**src/rtl/spi_periph_bridge.sv**
```systemverilog
// SPI (mode 0) peripheral to register-bus bridge: 16-bit frames {rw, 3'bx, addr[3:0], data[7:0]}.
// Writes pulse reg_write after the 16th bit; reads return reg_rdata[addr] MSB first on bits 9..16.
module spi_periph_bridge (
    input  logic       clk,
    input  logic       rst_n,
    input  logic       spi_cs_n,
    input  logic       spi_clk,
    input  logic       spi_mosi,
    output logic       spi_miso,
    output logic [3:0] reg_addr,
    output logic [7:0] reg_wdata,
    output logic       reg_write,
    input  logic [7:0] reg_rdata
);

    // IDLE: no frame | CMD: bits 1..8 | DATA: bits 9..16 | DONE: frame complete, wait for cs_n high
    typedef enum logic [1:0] {IDLE, CMD, DATA, DONE} state_t;

    state_t      state_q, state_d;
    logic        sclk_prev_q, cs_prev_q;
    logic [4:0]  bit_cnt_q, bit_cnt_d;
    logic [7:0]  rx_q, rx_d;
    logic [7:0]  tx_q, tx_d;
    logic        is_write_q, is_write_d;
    logic        load_tx_q, load_tx_d;
    logic        miso_en_q, miso_en_d;
    logic [3:0]  addr_q, addr_d;
    logic [7:0]  wdata_q, wdata_d;
    logic        write_q, write_d;
    logic        sclk_rise, sclk_fall;

    assign sclk_rise = spi_clk & ~sclk_prev_q;
    assign sclk_fall = ~spi_clk & sclk_prev_q;

    always_ff @(posedge clk or negedge rst_n) begin
        if (!rst_n) begin
            state_q     <= IDLE;
            sclk_prev_q <= 1'b0;
            cs_prev_q   <= 1'b0;
            bit_cnt_q   <= 5'd0;
            rx_q        <= 8'd0;
            tx_q        <= 8'd0;
            is_write_q  <= 1'b0;
            load_tx_q   <= 1'b0;
            miso_en_q   <= 1'b0;
            addr_q      <= 4'd0;
            wdata_q     <= 8'd0;
            write_q     <= 1'b0;
        end else begin
            state_q     <= state_d;
            sclk_prev_q <= spi_clk;
            cs_prev_q   <= spi_cs_n;
            bit_cnt_q   <= bit_cnt_d;
            rx_q        <= rx_d;
            tx_q        <= tx_d;
            is_write_q  <= is_write_d;
            load_tx_q   <= load_tx_d;
            miso_en_q   <= miso_en_d;
            addr_q      <= addr_d;
            wdata_q     <= wdata_d;
            write_q     <= write_d;
        end
    end

    always_comb begin
        state_d    = state_q;
        bit_cnt_d  = bit_cnt_q;
        rx_d       = rx_q;
        tx_d       = tx_q;
        is_write_d = is_write_q;
        load_tx_d  = 1'b0;
        miso_en_d  = miso_en_q;
        addr_d     = addr_q;
        wdata_d    = wdata_q;
        write_d    = 1'b0;

        if (load_tx_q) begin
            tx_d = reg_rdata;
        end

        if (spi_cs_n) begin
            state_d   = IDLE;
            bit_cnt_d = 5'd0;
            miso_en_d = 1'b0;
        end else begin
            case (state_q)
                IDLE: begin
                    bit_cnt_d = 5'd0;
                    miso_en_d = 1'b0;
                    // cs_prev_q resets low, so cs_n held low across reset release never starts a frame
                    if (cs_prev_q) begin
                        state_d = CMD;
                    end
                end
                CMD: begin
                    if (sclk_rise) begin
                        rx_d      = {rx_q[6:0], spi_mosi};
                        bit_cnt_d = bit_cnt_q + 5'd1;
                        if (bit_cnt_q == 5'd7) begin
                            addr_d     = {rx_q[2:0], spi_mosi};
                            is_write_d = rx_q[6];
                            load_tx_d  = ~rx_q[6];
                            state_d    = DATA;
                        end
                    end
                end
                DATA: begin
                    if (sclk_fall && !is_write_q) begin
                        if (miso_en_q) begin
                            tx_d = {tx_q[6:0], 1'b0};
                        end
                        miso_en_d = 1'b1;
                    end
                    if (sclk_rise) begin
                        rx_d      = {rx_q[6:0], spi_mosi};
                        bit_cnt_d = bit_cnt_q + 5'd1;
                        if (bit_cnt_q == 5'd15) begin
                            state_d = DONE;
                            if (is_write_q) begin
                                wdata_d = {rx_q[6:0], spi_mosi};
                                write_d = 1'b1;
                            end
                        end
                    end
                end
                DONE: begin
                    state_d = DONE;
                end
                default: begin
                    state_d = IDLE;
                end
            endcase
        end
    end

    assign spi_miso  = (state_q == DATA) && miso_en_q && !is_write_q && tx_q[7];
    assign reg_addr  = addr_q;
    assign reg_wdata = wdata_q;
    assign reg_write = write_q;

endmodule

```
**config.mk**
```make
export PLATFORM = asap7
export DESIGN_NAME = spi_periph_bridge
export DESIGN_NICKNAME = d
export VERILOG_FILES = /design/src/rtl/spi_periph_bridge.sv
export SDC_FILE = /design/constraint.sdc
export NUM_CORES = 1
export LEC_CHECK = 0
export ABC_CLOCK_PERIOD_IN_PS = 330
export BUFFER_PORTS_ARGS = -buffer_cell BUFx2_ASAP7_75t_R
export CAP_MARGIN = 10
export CORE_UTILIZATION = 30
export CORNER = TC
export CTS_BUF_LIST = BUFx4_ASAP7_75t_R BUFx8_ASAP7_75t_R
export CTS_CLUSTER_DIAMETER = 30
export DETAILED_ROUTE_END_ITERATION = 6
export MAX_ROUTING_LAYER = M5
export PLACE_DENSITY = 0.59
export SETUP_SLACK_MARGIN = 40.0
export SLEW_MARGIN = 20
export SYNTH_ARGS = -nofsm -noshare
export SYNTH_HDL_FRONTEND = slang
export SYNTH_SLANG_ARGS = --single-unit
```
**constraint.sdc**
```tcl
# times in ps, capacitances in fF
create_clock -name clk -period 330 [get_ports clk]
set_clock_uncertainty 15 [all_clocks]
set_input_delay 0 -clock clk [delete_from_list [all_inputs] [get_ports clk]]
set_output_delay 0 -clock clk [all_outputs]
set_load 2 [all_outputs]
```
# [Word-level counts from Yosys, hierarchy flattened]
# Cells that the tools add are included.
[totals] regBits=40 out_inout_bits=14 elab_cells=73
[classes] add_sub_neg=1 eq_ne=12 n_mux=27 bitwise_logic=6 reduce_logical=15
[ops] cell="2-to-1 mux 8 bit" count=5
[ops] cell="inequality test 3 bit (second input constant)" count=6
[ops] cell="2-to-1 mux 2 bit" count=6
[ops] cell="2-to-1 mux 1 bit" count=11
[ops] cell="2-to-1 mux 5 bit" count=2
[ops] cell="one-hot mux 5 bit (2 select lines)" count=1
[ops] cell="AND reduction 5 bit" count=2
[ops] cell="one-hot mux 2 bit (4 select lines)" count=1
[ops] cell="nonzero test 3 bit" count=2
[ops] cell="adder 5 x 1 -> 5 bit (second input constant)" count=1
[ops] cell="equality test 5 x 3 -> 1 bit (second input constant)" count=1
[ops] cell="equality test 5 x 4 -> 1 bit (second input constant)" count=1
[ops] cell="equality test 2 bit (second input constant)" count=2
[ops] cell="logical AND 1 bit" count=4
[ops] cell="NOT 1 bit" count=4
[ops] cell="AND reduction 2 bit" count=2
[ops] cell="AND reduction 4 bit" count=1
[ops] cell="inequality test 3 x 1 -> 1 bit (second input constant)" count=1
[ops] cell="AND reduction 3 bit" count=1
[ops] cell="bitwise AND 1 bit" count=2
[ops] cell="equality test 2 x 1 -> 1 bit (second input constant)" count=1
[ops] cell="zero test 2 bit" count=1
[ops] cell="one-hot mux 1 bit (2 select lines)" count=1
[ops] cell="OR reduction 2 bit" count=1
[ops] cell="zero test 1 bit" count=1

# [Longest topological paths before layout]
# Gate-level depths: netlist (run 1).
[depth] word_depth=6 depth_mapped=6 depth_no_buf=4

# [Least setup slack after synthesis (run 1)]
# OpenSTA, ideal clock, no wires.
[synth_timing] path_kind="register to register" start="register bit_cnt_q[0]" end="register wdata_q[0] (netlist: reg_wdata[0])" arrival_ps=232.2 required_ps=296.1 path_slack_ps=64.0 path_stages_with_launch=7 n_path_buf=2 cell_sequence="DFFASRHQNx1 > OR3x1 > BUFx6f > OR3x1 > BUFx6f > NOR2x2 > OA21x2"
[synth_between] elab_chain_cells=2
[synth_lines] item="from (decl)" line_no="21" source="logic [4:0] bit_cnt_q, bit_cnt_d;"
[synth_lines] item="from (signal assigned)" line_no="53" source="bit_cnt_q <= bit_cnt_d;"
[synth_lines] item="equality test 5 x 4 -> 1 bit" line_no="117" source="if (bit_cnt_q == 5'd15) begin"
[synth_lines] item="AND reduction 5 bit (no line)"
[synth_lines] item="to (signal assigned)" line_no="60" source="wdata_q <= wdata_d;"
[synth_lines] item="to (decl)" line_no="28" source="logic [7:0] wdata_q, wdata_d;"
# No other way between the ends.
# A chain may end at the register's enable or synchronous reset.

# [Worst setup path in the final report (run 1)]
# Same ends and word-level chain as after synthesis.

==> impl_metrics.csv, run 1 <==
group,metric,value,unit
routing,wl_m4,21,µm
cts,clkTransAtPathRegs,22,ps
setup_path,critPathTopFamily,"simple AND/OR/NAND/NOR gates",
routing,ant_nets,0,
cts,h-tree-depth,2,
setup_path,cp-end-kind,"register",
pwr,power_density,6250,mW/mm²
routing,dr_total_vias,2114,
synth,yosys.area.top_type_share,49.5,%
placement,placed_cells,335,
cts,cts-root-buf,"BUFx4",
setup_path,critPathMaxStageDelay,75,ps
routing,detail_route.wl_per_cell,1.41,µm
setup_path,arrival,307,ps
finish,regArea,15.2,µm²
sta,tns,0,ps
synth,synth_top_area_cell,"DFFASRHQNx1",
die,num_io_pins,27,
die,dieHeight,12.1,µm
global_routing,grt_overflow,0,
min_path,hold_path.class,"input port to register",
global_routing,grt_pass1_wl,913,µm
die,row_count,37,
setup_path,critPathMostFrequentCell,"OR3x2",
placement,gp_congestion,0.567,
sta,rsz0062_at_grt,"false",
sta,slew_viol_final,0,
synth,syn_area_per_cell,0.150,µm²
finish,layout.nets,317,
pwr,ir_drop,2.24,mV
finish,post-route-util,38.7,%
finish,n_antenna_cell,0,
placement,place_area,35.3,µm²
synth,synth_warnings,1,
cts,numCtsBuffers,5,
setup_path,cp_cell_sequence,"OR3x2, OR3x2, NOR2x2, OA21x2",
sta,worst_slack,48.2,ps
finish,final_cells,379,
synth,synth_cells,204,
routing,finalWirelength,533,µm
synth,synth_area_leaders,"DFFASRHQNx1 (50%), OA21x2 (7.3%), AOI21x1 (7.2%), INVx1 (4.0%), OR3x1 (4.0%)",
routing,vias_per_cell,5.58,
setup_path,worst-path-buf-inv,0,
cts,clkLatencyLatePin,56,ps
die,coreArea,100,µm²
finish,multi_input_area,12.9,µm²
sta,fin_crit_sh,85.4,%
synth,yosysUniqueCellTypes,28,
pwr,leakagePower,29.3,nW
routing,drt_first_pass_iters,4,
finish,drive_gt1_share,37.0,%
routing,drc,0,
run_status,outcome,"finished clean",
routing,wl_m3,266,µm
global_routing,track_usage,6.13,%
synth,ys.flop_type,"DFFASRHQNx1",
setup_path,path_class,"register to register",
synth,yosysSeqAreaShare,49.5,%
global_routing,grt_pass1_vias,1993,
finish,syn_to_final_growth,26.7,%
cts,cts_buffer_depth,2,
placement,pre_cts_slack,35.4,ps
setup_path,crit_slowest_cell,"DFFASRHQNx1",
setup_path,worst_ep_required_time,355,ps
finish,fill_cells,510,
flow_run,maxCapViolations,0,
finish,fin_area,38.8,µm²
synth,synthArstFlopShare,100,%
routing,drt-initial-drc-count,49,
setup_path,crit_path_start_kind,"register",
placement,port-buffer-count,26,
global_routing,grt_max_degree,41,
die,dieArea,147,µm²
die,start_util,30.5,%
sta,slew_headroom,45.6,%
sta,setup_viol,0,
routing,m2_length,225,µm
sta,fmax,3550,MHz
synth,synth_area,30.6,µm²
sta,period_needed,282,ps
setup_path,crit_fanout,10,
die,die_w,12.1,µm
sta,worst_slew_pin_slew,174,ps
cts,cts_sinks,40,
placement,hpwl,390,µm
pwr,power.total,243,µW
sta,hold_viol,0,
sta,whs,2.56,ps
cts,cts_tree,"done",
synth,ys_ff_latch,40,
power by group:
| group | switching [mW] | internal (mW) | leakage, nW |
|---|---|---|---|
| sequential | 0.00911 | 0.117 | 7.22 |
| clock | 0.0454 | 0.0390 | 0.938 |
| combinational | 0.0171 | 0.0150 | 21.1 |
| total | 0.0716 | 0.171 | 29.3 |
state kept, by name, indices dropped and copies added, names as in the netlist:
name and flops:
bit_cnt_q 5, cs_prev_q 1, is_write_q 1, load_tx_q 1, miso_en_q 1, reg_addr 4, reg_wdata 8, reg_write 1
rx_q 7, sclk_prev_q 1, state_q 2, tx_q 8
cells in the mapped netlist, drive strengths merged, types with 2 or more instances:
master / n
DFFASRHQN: 40
INV: 29
OA21: 22
AOI21: 19
OR3: 14
AO21: 12
BUF: 11
NOR2: 10
OAI21: 10
AND2: 9
NAND2: 8
OR4: 5
OR5: 3
AND3: 2
AND4: 2
NOR3: 2
layout by cell type (no fill, tap or decap), drive strengths merged:
master / count
OR3: 14
NOR3: 2
AND4: 2
TIEHI: 40
AOI21: 19
BUF: 71
XNOR2: 1
NAND2: 8
DFFASRHQN: 40
AO21: 12
INV: 31
AO31: 1
OAI21: 10
OR5: 3
OA22: 1
AO221: 1
AND3: 2
OA21: 22
AND5: 1
NOR2: 10
AND2: 9
OR4: 5
what timing repair did:
item                                   in CTS  in global routing
setup endpoints to repair                   1                  2
endpoints found under the hold margin      63                  0
setup buffers                               0                  1
resized for setup                           2                  1
hold buffers                               35                  0
pin swaps                                   0                  1
layout make-up:
| cell class | instances | share of cell area (%) |
|---|---|---|
| clock buffers | 6 | 1.77 |
| clock inverters | 2 | 0.301 |
| inverters | 29 | 3.31 |
| multi-input cells | 123 | 33.1 |
| flip-flops and latches | 40 | 39.1 |
| well taps | 74 | 5.56 |
| tie cells | 40 | 4.51 |
| repair buffers | 65 | 12.4 |
worst paths after layout:
check	from	endpoint	slack (ps)	depth (start not counted)
min reg2reg	rx_q[6]	reg_wdata[7]	42	1
max	bit_cnt_q[0]	reg_wdata[0]	48	4
min in group asynchronous	rst_n	rx_q[3]	3	4
max in group asynchronous	rst_n	tx_q[7]	257	4
max reg2reg	bit_cnt_q[0]	reg_wdata[0]	48	4
min	spi_cs_n	cs_prev_q	3	4
kinds of logic (layout without fill, tap and decap cells):
kind of cell | after synthesis | after routing | synth area share, %
AOI/OAI and AO/OA | 66 | 66 | 23.5
and+or+nand+nor | 56 | 56 | 17.8
DFF | 40 | 40 | 49.5
buffers and inverters | 40 | 102 | 8.52
other | 1 | 40 | 0.143
xor gates and xnor gates | 1 | 1 | 0.571
worst reg2reg max path: cells and delay by family, from the launching register on:
family / cells / stage delay, ps
simple gates: 3 / 146
flops: 1 / 75
compound gates: 1 / 30
metal layers:
metal | track usage (%) | vias to the layer above | share of wire, %
M7 | - | - | 0
M6 | - | 0 | 0
M1 | - | 843 | -
M2 | 10.6 | 1174 | 42
M3 | 9.36 | 77 | 50
M5 | 1.96 | 0 | 3.8
M4 | 1.13 | 20 | 3.9
(Power assumes the default switching activity.)
==> inputs of run 2 (changes only) <==
Settings changed: ABC_CLOCK_PERIOD_IN_PS 330 to unset, BUFFER_PORTS_ARGS -buffer_cell BUFx2_ASAP7_75t_R to -buffer_cell BUFx4_ASAP7_75t_R.
==> run 2 against run 1 <==
Against the previous run: core utilization grew 0.23 points; combinational power rose by 7.5%; fmax shrank 0.35%; global-route usage hardly changed; die area did not move; largest power group unchanged; wire length fell by 0.56%.
==> impl_metrics.csv, run 2 (synthesis results as in run 1) <==
group,metric,value,unit
run_status,outcome,"finished clean",
setup_path,r2r_end,"reg_wdata[0]",
sta,fmax,3540,MHz
cts,clkLatencyLatePin,57,ps
pwr,leakagePower,30.3,nW
die,dieHeight,12.1,µm
routing,dr_total_vias,2078,
setup_path,cp-end-kind,"register",
cts,cts-root-buf,"BUFx4",
sta,worst_slew_pin_slew,172,ps
setup_path,cp_cell_sequence,"OR3x2, OR3x2, NOR2x2, OA21x2",
routing,wl_m4,33,µm
routing,drc,0,
cts,clkTransAtPathRegs,23,ps
setup_path,worst_ep_required_time,356,ps
cts,h-tree-depth,2,
setup_path,crit_fanout,10,
sta,rsz0062_at_grt,"true",
sta,setup_viol,0,
die,start_util,30.5,%
routing,top_layer,"M5",
setup_path,worst-path-buf-inv,0,
cts,cts_sinks,40,
routing,detail_route.wl_per_cell,1.42,µm
global_routing,track_usage,6.17,%
global_routing,grt_pass1_wl,913,µm
die,coreArea,100,µm²
setup_path,critPathTopFamily,"simple AND/OR/NAND/NOR gates",
finish,n_antenna_cell,0,
routing,drt-initial-drc-count,18,
setup_path,crit_cells,4,
finish,final_cells,372,
setup_path,crit_path_start_kind,"register",
placement,port-buffer-count,26,
pwr,ir_drop,2.11,mV
sta,whs,2.29,ps
pwr,p_int,165,µW
sta,slew_headroom,46.2,%
finish,syn_to_final_growth,27.5,%
sta,fin_crit_sh,85.7,%
finish,layout_common_cells,"DFFASRHQNx1 (40), TIEHIx1 (40), BUFx4 (31)",
cts,numCtsBuffers,5,
sta,hold_viol,0,
routing,drt_first_pass_iters,3,
placement,placed_cells,335,
die,row_count,37,
setup_path,arrival,309,ps
placement,gp_congestion,0.555,
routing,vias_per_cell,5.59,
cts,cts_tree,"done",
routing,wl_m3,262,µm
setup_path,cp-endpoint,"reg_wdata[0]",
setup_path,path_class,"register to register",
pwr,power_density,6120,mW/mm²
global_routing,grt_overflow,0,
routing,ant_nets,0,
die,dieArea,147,µm²
setup_path,critPathMostFrequentCell,"OR3x2",
flow_run,maxCapViolations,0,
min_path,hold_path.class,"input port to register",
setup_path,crit_start,"bit_cnt_q[0]",
sta,period_needed,283,ps
placement,hpwl,386,µm
die,num_io_pins,27,
finish,fin_area,39.0,µm²
cts,cts_buffer_depth,2,
pwr,switching_power,74.3,µW
pwr,comb_power_share,14.5,%
global_routing,grt_max_degree,41,
pwr,p_clk_share,33.0,%
sta,slew_viol_final,0,
setup_path,reg2reg_depth,4,
placement,place_area,36.1,µm²
setup_path,crit_slowest_cell,"DFFASRHQNx1",
routing,finalWirelength,530,µm
sta,tns,0,ps
routing,m2_length,213,µm
pwr,p_seq_share,52.5,%
global_routing,grt_pass1_vias,1970,
setup_path,worst-r2r-setup-slack,47,ps
setup_path,critPathMaxStageDelay,77,ps
die,die_w,12.1,µm
finish,layout.nets,310,
finish,drive_gt1_share,35.6,%
sta,worst_slack,47.3,ps
placement,pre_cts_slack,35.7,ps
setup_path,r2r_start,"bit_cnt_q[0]",
pwr,switching_share,31.1,%
## run 2: worst min-delay path: stages
cell,delay (ps)
BUFx2,15
BUFx4,24
BUFx2,18
AO21x1,18
OA21x2,16
## run 2: through the flow
step	utilization, %	total power [mW]
global placement	36.0	0.157
CTS	38.8	0.241
finish	38.9	0.239
detailed placement	36.0	0.157
global route	38.9	0.248
floorplan	-	0.147
## run 2: final cells by class
type / count / area, µm²
clock buffer: 5 / 0.510
clock inverter: 3 / 0.219
fill: 506 / 61.3
inverter: 29 / 1.28
multi-input combinational: 123 / 12.9
sequential: 40 / 15.2
tap: 74 / 2.16
tie: 40 / 1.75
timing repair buffer: 58 / 5.10
## run 2: power groups by stage
| stage | registers (mW) | clock network (mW) | logic (mW) |
|---|---|---|---|
| 4_1_cts | 0.126 | 0.0813 | 0.0333 |
| 6_report | 0.126 | 0.0789 | 0.0345 |
| 3_5_place_dp | 0.130 | 0 | 0.0271 |
| 3_3_place_gp | 0.130 | 0 | 0.0269 |
| 2_1_floorplan | 0.127 | 0 | 0.0202 |
| 5_1_grt | 0.126 | 0.0854 | 0.0368 |
## run 2: worst min-delay path by stage
stage | cells past startpoint | from | end
floorplan | 0 | rst_n | bit_cnt_q[0]
global placement | 1 | spi_clk | sclk_prev_q
detailed placement | 1 | spi_clk | sclk_prev_q
CTS | 6 | reg_rdata[3] | tx_q[3]
global route | 4 | spi_cs_n | cs_prev_q
finish | 5 | reg_rdata[0] | tx_q[0]
## run 2: routing by layer
layer	vias up	global-route usage, %
M1	829	-
M2	1140	10.8
M3	88	9.30
M4	21	1.24
M5	0	1.87
M6	0	-
M7	-	-
## run 2: what timing repair did
item	in CTS	in global routing
hold buffers	28	0
setup buffers	0	1
gates resized for setup	2	1
gates cloned	0	0
hold endpoints to repair	64	0
setup endpoints to repair	1	3
==> inputs of run 3 (changes only) <==
Settings changed: ABC_AREA set to 1, PLACE_DENSITY 0.59 to 0.58.
==> run 3 against run 2 <==
Against the previous run: synthesized cell count is 11% higher; final cell count is 11% higher; hold slack better by 4.1 ps; power is 61% higher; first-iteration DRC count is 100% higher; fmax is 3.6% higher; critical path type unchanged; sequential share of layout area is 3.1 points lower; flip-flop and latch count stayed put; highest routed layer unchanged; combinational power grew to 3.9 times the previous value; clock power is 17% higher; largest cell class unchanged; global-route usage is 0.39 points lower; register-to-register slack better by 9.9 ps.
==> impl_metrics.csv, run 3 <==
group,metric,value,unit
run_status,outcome,"finished clean",
setup_path,worst_ep_required_time,355,ps
global_routing,grt_pass1_vias,2068,
cts,ctsResizeCount,0,
sta,slew_viol_final,0,
synth,synth_area_leaders,"DFFASRHQNx1 (46%), NAND2x1 (6.1%), NOR2x1 (6.1%), AOI21x1 (6.0%), NAND2x2 (5.8%)",
finish,syn_to_final_growth,29.3,%
routing,drt_first_pass_iters,2,
pwr,power_density,9050,mW/mm²
cts,clkLatencyLatePin,56,ps
routing,detail_route.wl_per_cell,1.28,µm
finish,regArea,15.2,µm²
synth,yosysSeqAreaShare,46.2,%
finish,multi_input_area,14.5,µm²
finish,n_antenna_cell,0,
setup_path,crit_path_start_kind,"register",
placement,hpwl,372,µm
global_routing,grt_pass1_wl,897,µm
routing,drt-initial-drc-count,36,
synth,ys_ff_latch,40,
cts,numCtsBuffers,5,
sta,rsz0062_at_grt,"false",
pwr,leakagePower,35.1,nW
synth,ys.flop_type,"DFFASRHQNx1",
placement,placed_cells,364,
pwr,power.total,384,µW
synth,synth_area,32.8,µm²
setup_path,cp-end-kind,"register",
sta,hold_viol,0,
finish,layout_common_cells,"INVx1 (41), DFFASRHQNx1 (40), TIEHIx1 (40)",
cts,cts_tree,"done",
die,row_count,38,
placement,port-buffer-count,26,
finish,fill_cells,544,
finish,final_common_cell,"INVx1",
sta,tns,0,ps
die,die_w,12.5,µm
setup_path,arrival,298,ps
synth,netlist_top_cells_count,"INVx1 (41), DFFASRHQNx1 (40), NAND2x1 (23), NOR2x1 (23), AOI21x1 (17)",
setup_path,path_class,"register to register",
cts,clkTransAtPathRegs,24,ps
finish,drive_gt1_share,33.3,%
synth,synth_warnings,1,
synth,yosys.area.top_type_share,46.2,%
sta,period_needed,273,ps
sta,slew_headroom,42.4,%
global_routing,grt_overflow,0,
sta,fin_crit_sh,82.7,%
min_path,hold_path.class,"input port to register",
routing,drc,0,
synth,synth_cells,227,
sta,worst_slew_pin_slew,184,ps
die,dieHeight,12.5,µm
synth,syn_area_per_cell,0.145,µm²
cts,cts_sinks,40,
finish,final_cells,412,
routing,dr_total_vias,2105,
setup_path,crit_fanout,14,
die,coreArea,107,µm²
synth,synthArstFlopShare,100,%
sta,fmax,3670,MHz
pwr,ir_drop,2.85,mV
die,start_util,30.7,%
synth,yosysMostFrequentCell,"INVx1",
routing,finalWirelength,529,µm
cts,cts-root-buf,"BUFx4",
cts,cts_buffer_depth,2,
placement,gp_congestion,0.551,
placement,place_area,38.5,µm²
finish,layout.nets,348,
synth,synth_top_area_cell,"DFFASRHQNx1",
die,dieArea,155,µm²
routing,ant_nets,0,
cts,h-tree-depth,2,
die,num_io_pins,27,
routing,vias_per_cell,5.11,
sta,setup_viol,0,
global_routing,grt_max_degree,41,
synth,yosysUniqueCellTypes,27,
global_routing,track_usage,5.77,%
finish,fin_area,42.5,µm²
flow_run,maxCapViolations,0,
==> run 3: changes by cell type after synthesis, sizes merged, moves of 5 or more <==
cell   change
INV       +17
NOR2      +17
OR4        -5
NAND2     +28
OR3        -6
BUF        -6
OA21      -17
==> run 3: worst max-delay path, cell delays in order (launching register included) <==
cell and delay, ps:
DFFASRHQNx1 58, BUFx3 28, BUFx3 22, XOR2x2 35, NAND2x2 15, NOR2x2 36
AND2x2 29, AO21x1 15
==> run 3: layout make-up <==
class	count	area share (%)
flip-flops and latches	40	35.7
multi-input cells	135	34.1
repair buffers	67	13.8
well taps	76	5.22
inverters	46	5.01
tie cells	40	4.12
clock buffers	7	1.85
clock inverters	1	0.206
==> run 3: cells by family after synthesis <==
family / share of synthesized area, %
simple gates: 27.8
buf+inv: 9.59
compound gates: 15.8
flops: 46.2
xor+xnor: 0.488
other cells: 0.133
==> run 3: power breakdown <==
group / internal [mW] / switching (mW)
Clock: 0.0443 / 0.0478
Combinational: 0.0569 / 0.0762
Sequential: 0.138 / 0.0216
Total: 0.239 / 0.146
==> run 3: per-layer routing <==
layer / routed length (µm) / global-route usage, %
M7: 0 / -
M6: 0 / -
M3: 263 / 8.73
M2: 213 / 9.92
M4: 31 / 1.47
M5: 20 / 1.62
==> run 3: final timing paths <==
check,from,to,slack [ps],depth (start not counted)
min in group asynchronous,rst_n,reg_write,7,4
hold / removal,reg_rdata[0],tx_q[0],6,5
setup / recovery,state_q[0],bit_cnt_q[4],57,7
setup reg to reg,state_q[0],bit_cnt_q[4],57,7
max in group asynchronous,rst_n,bit_cnt_q[0],249,4
hold reg to reg,reg_wdata[0],reg_wdata[0],43,1
==> run 3: metrics by stage <==
stage / hold WS, ps / setup slack [ps] / util [%]
after floorplan: -36.2 / 55.7 / -
after CTS: 5.02 / 42.0 / 39.0
after global routing: 5.32 / 46.7 / 39.7
after detailed placement: 0.500 / 34.8 / 36.0
final: 6.43 / 57.2 / 39.7
after global placement: 0.361 / 40.1 / 36.0
==> run 3: timing repair <==
item | CTS | global route
setup buffers | 2 | 8
pin swaps | 0 | 1
endpoints found under the hold margin | 57 | 0
gates cloned | 0 | 0
endpoints found under the setup margin | 1 | 6
hold buffers | 30 | 0
